## src/rtl/pmp_pkg.sv

```systemverilog
// pmp_pkg: shared definitions for the sequential PMP checker.
//   - pmpcfg byte bit positions (R/W/X/A/L)
//   - A-field encodings, access type encoding, checker FSM states
package pmp_pkg;

  localparam int unsigned CfgR   = 0;
  localparam int unsigned CfgW   = 1;
  localparam int unsigned CfgX   = 2;
  localparam int unsigned CfgALo = 3;
  localparam int unsigned CfgAHi = 4;
  localparam int unsigned CfgL   = 7;

  typedef enum logic [1:0] {
    AOff   = 2'd0,
    ATor   = 2'd1,
    ANa4   = 2'd2,
    ANapot = 2'd3
  } pmp_a_e;

  typedef enum logic [1:0] {
    AccRead  = 2'd0,
    AccWrite = 2'd1,
    AccExec  = 2'd2,
    AccRsvd  = 2'd3
  } acc_type_e;

  typedef enum logic [1:0] {
    StIdle = 2'd0,
    StWalk = 2'd1,
    StResp = 2'd2
  } state_e;

endpackage

```

## src/rtl/pmp_entry_match.sv

```systemverilog
// pmp_entry_match: combinational match of one access range against one PMP entry.
//   cfg       - pmpcfg byte of the entry
//   pmp_addr  - pmpaddr of the entry
//   prev_addr - pmpaddr of the preceding entry (0 for entry 0), TOR lower bound
//   lo, hi    - first and last byte of the access; hi < lo means the range wrapped
//   acc_type  - access kind selecting the R/W/X permission bit
//   full      - both lo and hi inside the region
//   partial   - exactly one of lo/hi inside the region
//   perm_ok   - entry grants the requested access kind
module pmp_entry_match
  import pmp_pkg::*;
(
  input  logic [7:0]  cfg,
  input  logic [29:0] pmp_addr,
  input  logic [29:0] prev_addr,
  input  logic [31:0] lo,
  input  logic [31:0] hi,
  input  acc_type_e   acc_type,
  output logic        full,
  output logic        partial,
  output logic        perm_ok
);

  logic [31:0] cur_base;
  logic [31:0] prev_base;
  logic [29:0] napot_care;
  logic        wrapped;
  logic        lo_in;
  logic        hi_in;
  pmp_a_e      a_mode;

  assign a_mode    = pmp_a_e'(cfg[CfgAHi:CfgALo]);
  assign cur_base  = {pmp_addr, 2'b00};
  assign prev_base = {prev_addr, 2'b00};
  // Trailing ones plus the first zero are don't-care word-address bits; all ones -> whole space.
  assign napot_care = ~(pmp_addr ^ (pmp_addr + 30'd1));
  assign wrapped    = hi < lo;

  always_comb begin
    lo_in = 1'b0;
    hi_in = 1'b0;
    case (a_mode)
      ATor: begin
        lo_in = (lo >= prev_base) && (lo < cur_base);
        hi_in = (hi >= prev_base) && (hi < cur_base);
      end
      ANa4: begin
        lo_in = lo[31:2] == pmp_addr;
        hi_in = hi[31:2] == pmp_addr;
      end
      ANapot: begin
        lo_in = ((lo[31:2] ^ pmp_addr) & napot_care) == 30'd0;
        hi_in = ((hi[31:2] ^ pmp_addr) & napot_care) == 30'd0;
      end
      default: ;
    endcase
    // A wrapped end address lies outside every region.
    if (wrapped) begin
      hi_in = 1'b0;
    end
  end

  assign full    = lo_in & hi_in;
  assign partial = lo_in ^ hi_in;

  always_comb begin
    case (acc_type)
      AccRead:  perm_ok = cfg[CfgR];
      AccWrite: perm_ok = cfg[CfgW];
      AccExec:  perm_ok = cfg[CfgX];
      default:  perm_ok = 1'b0;
    endcase
  end

endmodule

```

## config.mk

```make
export PLATFORM = ihp-sg13g2
export DESIGN_NAME = pmp_entry_match
export DESIGN_NICKNAME = d
export VERILOG_FILES = /design/src/rtl/pmp_pkg.sv /design/src/rtl/pmp_entry_match.sv
export SDC_FILE = /design/constraint.sdc
export NUM_CORES = 1
export LEC_CHECK = 0
export BUFFER_PORTS_ARGS = -buffer_cell sg13g2_buf_4
export CAP_MARGIN = 20
export CORE_AREA = 20 20 147 150
export DETAILED_ROUTE_END_ITERATION = 8
export DIE_AREA = 0 0 167 170
export GPL_TIMING_DRIVEN = 1
export PLACE_DENSITY = 0.76
export SLEW_MARGIN = 5
export SYNTH_ARGS = -nofsm -noshare
export SYNTH_HDL_FRONTEND = slang
export SYNTH_SLANG_ARGS = --single-unit
export TNS_END_PERCENT = 5
```

## constraint.sdc

```tcl
create_clock -name vclk -period 1.9
set_input_delay 0.19 -clock vclk [all_inputs]
set_output_delay 0.19 -clock vclk [all_outputs]
set_load 0.02 [all_outputs]
```

=== Yosys cells after proc, flatten, opt, wreduce, memory -nomap -nowiden ===
Cells that the tools add are included.

* Logic and storage cells: 30
* Register bits after elaboration: 0
* Bits of input ports: 134
* Output and inout port bits: 3

* Eq/ne operators: 7
* Reduce and logical (&&, ||, !) cells: 5
* Bitwise gates (word level): 8
* Multiplexer cells: 4
* $add $sub $neg: 1
* Order comparisons: 5

{| class="wikitable"
|+ Operators with widths
! cell !! count
|-
| 32-bit less-than comparator || 3
|-
| 30-bit bitwise XOR || 3
|-
| 32-bit >= comparator || 2
|-
| 30-bit AND || 2
|-
| 30-bit == test || 2
|-
| 30-bit zero test || 2
|-
| 30-bit by 1-bit adder with 30-bit output (second input constant) || 1
|-
| 30-bit inverter || 1
|-
| 1-bit case mux with 3 select lines || 3
|-
| 2-bit == test (second input constant) || 3
|-
| 2-bit by 1-bit == test with 1-bit output (second input constant) || 2
|-
| 1-bit logical AND || 2
|-
| 2-bit zero test || 1
|-
| 1-bit AND || 1
|-
| 1-bit 2-to-1 mux || 1
|-
| 1-bit bitwise XOR || 1
|}

=== Longest topological paths before layout ===
Gate-level depths: netlist (run 1).

* Depth in word-level cells: 8
* Gate-level depth with buffers: 13
* Gate-level depth less buffers: 10

=== Worst setup path after synthesis (run 1) ===
Ideal clock, no wire load.

* Path kind: input port to output port
* Start point: in lo[31]
* End point: out partial
* Cell stages on the path: 11
* Slack: 0.019 ns
* Data arrival time: 1.691 ns
* Path buffers: 1
* Cells stage by stage: buf_4 > xor2_1 > nand2b_2 > nor4_2 > and3_2 > nand2b_1 > or4_1 > nand2b_1 > a21o_1 > a221oi_1 > xnor2_1

* Longest elaborated chain between the ends: 5

{| class="wikitable"
|+ RTL lines
! element !! line !! RTL
|-
| from (decl) || pmp_entry_match.sv:16 || <nowiki>input logic [31:0] lo,</nowiki>
|-
| parallel branches: the longest is 4 deep, another holds 32-bit >= comparator || - ||
|-
| 1-bit bitwise XOR (*) || pmp_entry_match.sv:64 || <nowiki>assign partial = lo_in ^ hi_in;</nowiki>
|-
| to (decl) || pmp_entry_match.sv:20 || <nowiki>output logic partial,</nowiki>
|}

Every way passes the cells marked *.

=== Worst setup path in the final report (run 1) ===
* Start point: in lo[10]
* End point: out full

* Longest elaborated chain between the ends: 5

{| class="wikitable"
|+ RTL lines
! element !! line !! RTL
|-
| parallel branches: the longest is 4 deep, another holds 32-bit >= comparator || - ||
|-
| 1-bit AND (*) || pmp_entry_match.sv:63 || <nowiki>assign full = lo_in & hi_in;</nowiki>
|-
| to (decl) || pmp_entry_match.sv:19 || <nowiki>output logic full,</nowiki>
|}

Marked as above.

==> results of run 1 <==
## cell families (layout without fill, tap and decap cells)
| group | Yosys count | in the layout | synth area share |
|---|---|---|---|
| simple gates | 394 | 394 | 0.4558 |
| compound gates | 214 | 214 | 0.2786 |
| buf+inv | 150 | 385 | 0.1404 |
| xor+xnor | 68 | 68 | 0.1252 |
## worst max path at each step
stage / endpoint / slack, ps / start
floorplan: partial / 20 / lo[31]
global placement: partial / -190 / pmp_addr[29]
detailed placement: partial / -230 / pmp_addr[29]
CTS: partial / -120 / pmp_addr[2]
global route: full / -270 / lo[10]
finish: full / -200 / lo[10]
## final cells by class
class,count,area (sq um),share of cell area
inverter,74,402.8,0.03796
multi-input combinational,676,6828,0.6434
timing repair buffer,311,3382,0.3187
## synthesized netlist by cell type, types with 22 or more instances
cell,number,area share
a22oi_1,38,0.052
xor2_1,25,0.046
nor3_1,23,0.026
inv_1,74,0.051
a21oi_1,60,0.069
nor2b_1,49,0.056
nand2_1,78,0.072
a221oi_1,28,0.052
nand4_1,24,0.033
xnor2_1,43,0.079
nand3_1,22,0.025
o21ai_1,79,0.091
nand2b_1,77,0.089
nor2_1,49,0.045
buf_1,61,0.056
## worst max-delay path: stages
cell	delay, ps
buf_4	70
buf_2	80
inv_1	50
o21ai_1	120
nand2_1	100
a221oi_1	170
a21o_1	160
a221oi_1	100
nand2b_1	130
a221oi_1	200
a221oi_1	180
buf_2	120
buf_1	70
nor2b_2	60
buf_8	90
## timing repair
| item | in CTS | in global routing |
|---|---|---|
| hold endpoints to repair | 0 | 0 |
| resized for setup | 15 | 5 |
| pin swaps | 24 | 7 |
| endpoints found under the setup margin | 2 | 2 |
| setup buffers | 6 | 2 |
## power groups by stage
stage / Clock, mW / Combinational [mW] / Sequential [mW]
after detailed placement: 0 / 0.845 / 0
after global placement: 0 / 0.818 / 0
after global routing: 0 / 0.958 / 0
after CTS: 0 / 0.862 / 0
after floorplan: 0 / 0.500 / 0
## per-layer routing
layer / share of wire / track usage / vias to the layer above
Metal5: 0.00020 / 0 / -
Metal3: 0.42 / 0.1693 / 368
Metal2: 0.51 / 0.3039 / 2959
Metal1: - / - / 3295
Metal4: 0.069 / 0.006280 / 2
==> impl_metrics.env, run 1 <==
export IMPL_yosysSeqAreaShare=0
export IMPL_final_setup_viol_count=2
export IMPL_die_w_microns=167
export IMPL_cp_max_fo=4
export IMPL_violations="setup timing"
export IMPL_wl_metal4_microns=1741
export IMPL_taps=0
export IMPL_ctsHoldBuffers=0
export IMPL_syn_inst=826
export IMPL_p_seq_frac=0
export IMPL_combPwrFrac=1.000
export IMPL_die_h_microns=170
export IMPL_avgViaCountPerCell=6.243
export IMPL_worstMarginPinSlew_ps=314.0
export IMPL_grt_pass1_vias=6301
export IMPL_swShare=0.5180
export IMPL_wl_per_cell_microns=23.81
export IMPL_remaining_drc_errors=0
export IMPL_min_path_type="input pin to primary output"
export IMPL_tns_ps=-388.3
export IMPL_min_to="perm_ok"
export IMPL_final_cell_mix="buf_1 (159), buf_4 (128), o21ai_1 (79)"
export IMPL_ir_drop_mv=2.558
export IMPL_dieArea_sq_mm=0.02839
export IMPL_wl_metal3_microns=10640
export IMPL_grt_max_degree=9
export IMPL_syn_nets=960
export IMPL_hold_start="acc_type[0]"
export IMPL_pre_cts_slack_ps=-230.4
export IMPL_syn_avg_cell_area_sq_um=9.544
export IMPL_finalCritPeriodShare=1.103
export IMPL_drive_above_1_share=0.1612
export IMPL_pg_seq_uw=0
export IMPL_cap_viol_max_count=0
export IMPL_setup_slack_ps=-196.6
export IMPL_fmax_ghz=0.4770
export IMPL_pg_comb_uw=885
export IMPL_ant_nets=0
export IMPL_stdcell_count=1061
export IMPL_critPathLaunchType="input pin"
export IMPL_ios=137
export IMPL_syn_area_sq_mm=0.007884
export IMPL_hold_viol=0
export IMPL_p_leak_nw=387.7
export IMPL_final_util=0.6714
export IMPL_hold_worst_slack_ps=606.0
export IMPL_cp_arrival_ps=1910
export IMPL_dpl_cell_count=1053
export IMPL_gp_congestion=0.5542
export IMPL_nClkBuffers=0
export IMPL_final_area_sq_mm=0.01061
export IMPL_antenna_cells=0
export IMPL_min_period_ps=2097
export IMPL_grt_usage=0.1153
export IMPL_top_power_group="combinational logic"
export IMPL_drv_fanout=0
export IMPL_area_growth_pct=34.61
export IMPL_p_int_uw=426.2
export IMPL_drt_initial_drc_count=573
export IMPL_grt_overflow_total=0
export IMPL_total_power_uw=885.1
export IMPL_yosysWarnings=0
export IMPL_n_fill_cell=901
export IMPL_outcome="finished, violations left"
export IMPL_drv_slew=0
export IMPL_hold_depth=3
export IMPL_slew_headroom=0.8748
export IMPL_n_sequential_cell=0
export IMPL_placed_area_sq_mm=0.01038
export IMPL_dp_hpwl_microns=22500
export IMPL_layout_commonest_cell="buf_1"
export IMPL_metal2_length_microns=12880
export IMPL_dr_pass1_iters=4
export IMPL_endpoint_kind="primary output"
export IMPL_port_buffers=134
export IMPL_required_ps=1710
export IMPL_core_sq_mm=0.01581
export IMPL_synth_distinct_cells=34
export IMPL_antenna_found_initial=0
export IMPL_postRouteWirelength_microns=25260
export IMPL_rsz0062_at_grt="yes"
export IMPL_via_count=6624
export IMPL_crit_type="input pin to primary output"
export IMPL_power_density_mw_per_mm2=83.40
export IMPL_final_seq_area_sq_um=0
export IMPL_power_switching_uw=458.5
export IMPL_layout_nets=1197
export IMPL_grt_first_pass_wirelength_microns=39440
export IMPL_rows=33
export IMPL_start_util=0.4987
Power figures use the tool's default switching activity.
==> run 2: changes to the inputs <==
--- a/config.mk
+++ b/config.mk
@@ -11,7 +11,7 @@
 export DETAILED_ROUTE_END_ITERATION = 8
 export DIE_AREA = 0 0 167 170
 export GPL_TIMING_DRIVEN = 1
-export PLACE_DENSITY = 0.76
+export PLACE_DENSITY = 0.78
 export SLEW_MARGIN = 5
 export SYNTH_ARGS = -nofsm -noshare
 export SYNTH_HDL_FRONTEND = slang
==> impl_metrics.env, run 2 (synthesis gave the netlist of run 1 again) <==
export IMPL_postRouteWirelength_microns=23970
export IMPL_required_ps=1710
export IMPL_n_fill_cell=935
export IMPL_core_sq_mm=0.01581
export IMPL_min_period_ps=2027
export IMPL_hold_viol=0
export IMPL_die_w_microns=167
export IMPL_multi_input_area_sq_mm=0.006831
export IMPL_finalCritPeriodShare=1.067
export IMPL_placed_area_sq_mm=0.01037
export IMPL_gp_congestion=0.5434
export IMPL_power_density_mw_per_mm2=81.85
export IMPL_tns_ps=-250.2
export IMPL_antenna_cells=0
export IMPL_wl_metal3_microns=10600
export IMPL_min_path_type="input pin to primary output"
export IMPL_cp_arrival_ps=1840
export IMPL_final_seq_area_sq_um=0
export IMPL_slowest_stage="and4_2"
export IMPL_taps=0
export IMPL_drv_slew=0
export IMPL_rows=33
export IMPL_grt_pass1_vias=6297
export IMPL_pg_comb_uw=859
export IMPL_grt_first_pass_wirelength_microns=38080
export IMPL_wl_metal4_microns=1488
export IMPL_start_util=0.4987
export IMPL_slew_headroom=0.8947
export IMPL_avgViaCountPerCell=6.025
export IMPL_p_leak_nw=382.4
export IMPL_p_seq_frac=0
export IMPL_pg_seq_uw=0
export IMPL_layout_nets=1196
export IMPL_violations="setup timing"
export IMPL_endpoint_kind="primary output"
export IMPL_nClkBuffers=0
export IMPL_via_count=6386
export IMPL_critPathLaunchType="input pin"
export IMPL_cap_viol_max_count=0
export IMPL_dieArea_sq_mm=0.02839
export IMPL_top_power_group="combinational logic"
export IMPL_cp_max_fo=4
export IMPL_ios=137
export IMPL_setup_slack_ps=-126.6
export IMPL_rsz0062_at_grt="yes"
export IMPL_n_sequential_cell=0
export IMPL_final_area_sq_mm=0.01050
export IMPL_outcome="finished, violations left"
export IMPL_critical_path_most_common_cell="buf_4"
export IMPL_drv_fanout=0
export IMPL_metal2_length_microns=11870
export IMPL_grt_usage=0.1110
export IMPL_die_h_microns=170
export IMPL_final_cell_mix="buf_1 (162), buf_4 (135), o21ai_1 (79)"
export IMPL_dr_pass1_iters=4
export IMPL_worstMarginPinSlew_ps=264.0
export IMPL_grt_max_degree=9
export IMPL_grt_overflow_total=0
export IMPL_final_setup_viol_count=2
export IMPL_ir_drop_mv=1.601
export IMPL_crit_chain="buf_4 > nand4_1 > buf_2 > nor4_2 > and4_2 > nand2_2 > buf_4 > o21ai_1 > nand2b_1 > nor4_2 > a22oi_1 > a21oi_2 > xnor2_1 > buf_4"
export IMPL_antenna_found_initial=0
export IMPL_fmax_ghz=0.4934
export IMPL_max_stage_delay_ps=220
export IMPL_p_int_uw=415.2
export IMPL_dp_hpwl_microns=21300
export IMPL_remaining_drc_errors=0
export IMPL_ant_nets=0
export IMPL_crit_type="input pin to primary output"
export IMPL_startpoint="pmp_addr[9]"
export IMPL_drive_above_1_share=0.1575
export IMPL_wl_per_cell_microns=22.61
export IMPL_combPwrFrac=1.000
export IMPL_drt_initial_drc_count=394
export IMPL_endpoint="partial"
export IMPL_port_buffers=134
export IMPL_area_growth_pct=33.21
export IMPL_swShare=0.5166
export IMPL_power_switching_uw=444.0
export IMPL_layout_commonest_cell="buf_1"
-- run 2: layout make-up --
class / count / area share
Timing Repair Buffer: 310 / 0.3112
Multi-Input combinational cell: 676 / 0.6505
Inverter: 74 / 0.03836
-- run 2: worst max-delay path: cells and delay by family --
kind                   cells  cell delay [ps]
buffers and inverters      4              400
AO/OA/AOI/OAI              3              330
XOR/XNOR                   1              120
AND/OR/NAND/NOR            6              780
-- run 2: stage by stage --
| step | hold WS, ps | std cells | total power [mW] | util | worst slack [ps] |
|---|---|---|---|---|---|
| 6_report | 595.3 | 1060 | 0.8596 | 0.6644 | -126.6 |
| 5_1_grt | 607.8 | 1060 | 0.9386 | 0.6644 | -210.8 |
| 4_1_cts | 597.9 | 1060 | 0.8442 | 0.6638 | -70.22 |
| 3_5_place_dp | 598.5 | 1052 | 0.8344 | 0.6563 | -207.4 |
| 3_3_place_gp | 594.2 | 1052 | 0.8219 | 0.6563 | -137.5 |
| 2_1_floorplan | 498.9 | 826 | 0.5000 | - | 19.09 |
-- run 2: per-layer routing --
layer	GRT usage	share of wire
Metal2	0.2816	0.50
Metal5	0	0.000083
Metal4	0.001449	0.062
Metal3	0.1747	0.44
-- run 2: worst min path at each step --
stage	endpoint	depth (start not counted)	start
after CTS	perm_ok	3	acc_type[0]
after detailed placement	perm_ok	3	acc_type[0]
after global routing	perm_ok	3	acc_type[0]
after floorplan	perm_ok	1	acc_type[0]
after global placement	perm_ok	3	acc_type[0]
final	perm_ok	3	acc_type[0]
-- run 2: timing repair --
| item | CTS | global route |
|---|---|---|
| hold endpoints to repair | 0 | 0 |
| gates resized for setup | 6 | 4 |
| setup buffers | 8 | 0 |
| endpoints found under the setup margin | 2 | 2 |
| hold buffers | 0 | 0 |
| pin swaps | 10 | 1 |
-- run 2: power groups by stage --
stage,Sequential [mW],Clock [mW],Combinational [mW]
4_1_cts,0,0,0.844
2_1_floorplan,0,0,0.500
3_5_place_dp,0,0,0.834
3_3_place_gp,0,0,0.822
5_1_grt,0,0,0.939
==> run 3: changes to the inputs <==
==> constraint.sdc (replaced) <==
create_clock -name vclk -period 1.9
set_input_delay 0.19 -clock vclk [all_inputs]
set_output_delay 0.19 -clock vclk [all_outputs]
set_load 0.005 [all_outputs]
==> impl_metrics.env, run 3 (synthesis gave the netlist of run 1 again) <==
export IMPL_nClkBuffers=0
export IMPL_fmax_ghz=0.5009
export IMPL_grt_max_degree=9
export IMPL_antenna_found_initial=0
export IMPL_grt_usage=0.1075
export IMPL_top_power_group="combinational logic"
export IMPL_taps=0
export IMPL_pg_seq_uw=0
export IMPL_slew_headroom=0.8551
export IMPL_min_path_type="input pin to primary output"
export IMPL_final_cell_mix="buf_1 (161), buf_4 (128), o21ai_1 (79)"
export IMPL_metal2_usage=0.2723
export IMPL_power_density_mw_per_mm2=81.58
export IMPL_drt_initial_drc_count=345
export IMPL_dieArea_sq_mm=0.02839
export IMPL_ir_drop_mv=1.901
export IMPL_wl_per_cell_microns=22.10
export IMPL_worstMarginPinSlew_ps=363.3
export IMPL_violations="setup timing"
export IMPL_layout_commonest_cell="buf_1"
export IMPL_total_power_uw=861.9
export IMPL_final_seq_area_sq_um=0
export IMPL_ctsHoldBuffers=0
export IMPL_postRouteWirelength_microns=23400
export IMPL_cp_max_fo=4
export IMPL_dr_pass1_iters=5
export IMPL_via_count=6363
export IMPL_metal2_length_microns=11770
export IMPL_wl_metal3_microns=10530
export IMPL_tns_ps=-192.3
export IMPL_combPwrFrac=1.000
export IMPL_ant_nets=0
export IMPL_cap_viol_max_count=0
export IMPL_swShare=0.5079
export IMPL_use_metal4=0.0008052
export IMPL_wl_metal4_microns=1055
export IMPL_n_sequential_cell=0
export IMPL_pg_comb_uw=862
export IMPL_ios=137
export IMPL_grt_pass1_vias=6223
export IMPL_grt_overflow_total=0
export IMPL_p_seq_frac=0
export IMPL_grt_busiest_layer="Metal2"
export IMPL_critPathLaunchType="input pin"
export IMPL_start_util=0.4987
export IMPL_rows=33
export IMPL_drv_slew=0
export IMPL_rsz0062_at_grt="yes"
export IMPL_final_area_sq_mm=0.01057
export IMPL_remaining_drc_errors=0
export IMPL_drv_fanout=0
export IMPL_use_metal3=0.1699
export IMPL_final_setup_viol_count=2
export IMPL_grt_first_pass_wirelength_microns=37100
export IMPL_area_growth_pct=34.02
export IMPL_crit_type="input pin to primary output"
export IMPL_die_w_microns=167
export IMPL_p_leak_nw=377.0
export IMPL_setup_slack_ps=-96.56
export IMPL_finalCritPeriodShare=1.051
export IMPL_required_ps=1710
export IMPL_drive_above_1_share=0.1568
export IMPL_avgViaCountPerCell=6.008
export IMPL_die_h_microns=170
export IMPL_placed_area_sq_mm=0.01034
export IMPL_port_buffers=134
export IMPL_min_period_ps=1997
export IMPL_cp_arrival_ps=1810
export IMPL_outcome="finished, violations left"
export IMPL_power_switching_uw=437.8
export IMPL_hold_viol=0
export IMPL_p_int_uw=423.8
export IMPL_endpoint_kind="primary output"
export IMPL_gp_congestion=0.5450
export IMPL_dp_hpwl_microns=20820
export IMPL_antenna_cells=0
export IMPL_layout_nets=1195
export IMPL_core_sq_mm=0.01581
run 3: critical path, stage by stage:
cell and delay [ps]:
buf_4 70, nand4_1 110, buf_2 120, buf_1 100
or2_1 160, nor2_2 110, nand4_1 180, o21ai_1 140
a22oi_1 100, nor2_1 100, a221oi_1 90, buf_2 120
buf_1 70, nor2b_2 50, buf_4 90
run 3: power by group through the flow:
| stage | clock (mW) | sequential, mW | combinational, mW |
|---|---|---|---|
| floorplan | 0 | 0 | 0.498 |
| global placement | 0 | 0 | 0.818 |
| detailed placement | 0 | 0 | 0.826 |
| CTS | 0 | 0 | 0.840 |
| global route | 0 | 0 | 0.938 |
run 3: stage by stage:
step                setup slack (ps)    util  instances  hold slack (ps)
floorplan                      105.7       -        826            436.6
global placement              -144.0  0.6543       1049            583.7
detailed placement            -181.6  0.6543       1049            587.5
CTS                           -43.39  0.6647       1059            588.3
global route                  -199.2  0.6684       1059            599.3
finish                        -96.56  0.6684       1059            584.8
run 3: path summary, 6_finish.rpt:
path                      end  cells past startpoint         from  slack [ps]
worst max-delay path     full                     15  pmp_addr[1]        -100
worst min-delay path  perm_ok                      3  acc_type[0]         580
run 3: layout make-up:
class / count / area (sq um)
Multi-Input combinational cell: 676 / 6817
Fill cell: 963 / 5242
Timing Repair Buffer: 309 / 3346
Inverter: 74 / 402.8
run 3: per-layer routing:
| metal | part of all wire | vias up |
|---|---|---|
| Metal4 | 0.045 | 4 |
| Metal2 | 0.50 | 2858 |
| Metal5 | 0.0019 | - |
| Metal3 | 0.45 | 209 |
| Metal1 | - | 3292 |
run 3: what timing repair did:
action                     4_1_cts  5_1_grt
setup buffers                   10        0
pin swaps                       13       14
gates resized for setup         11        6
setup endpoints to repair        2        2
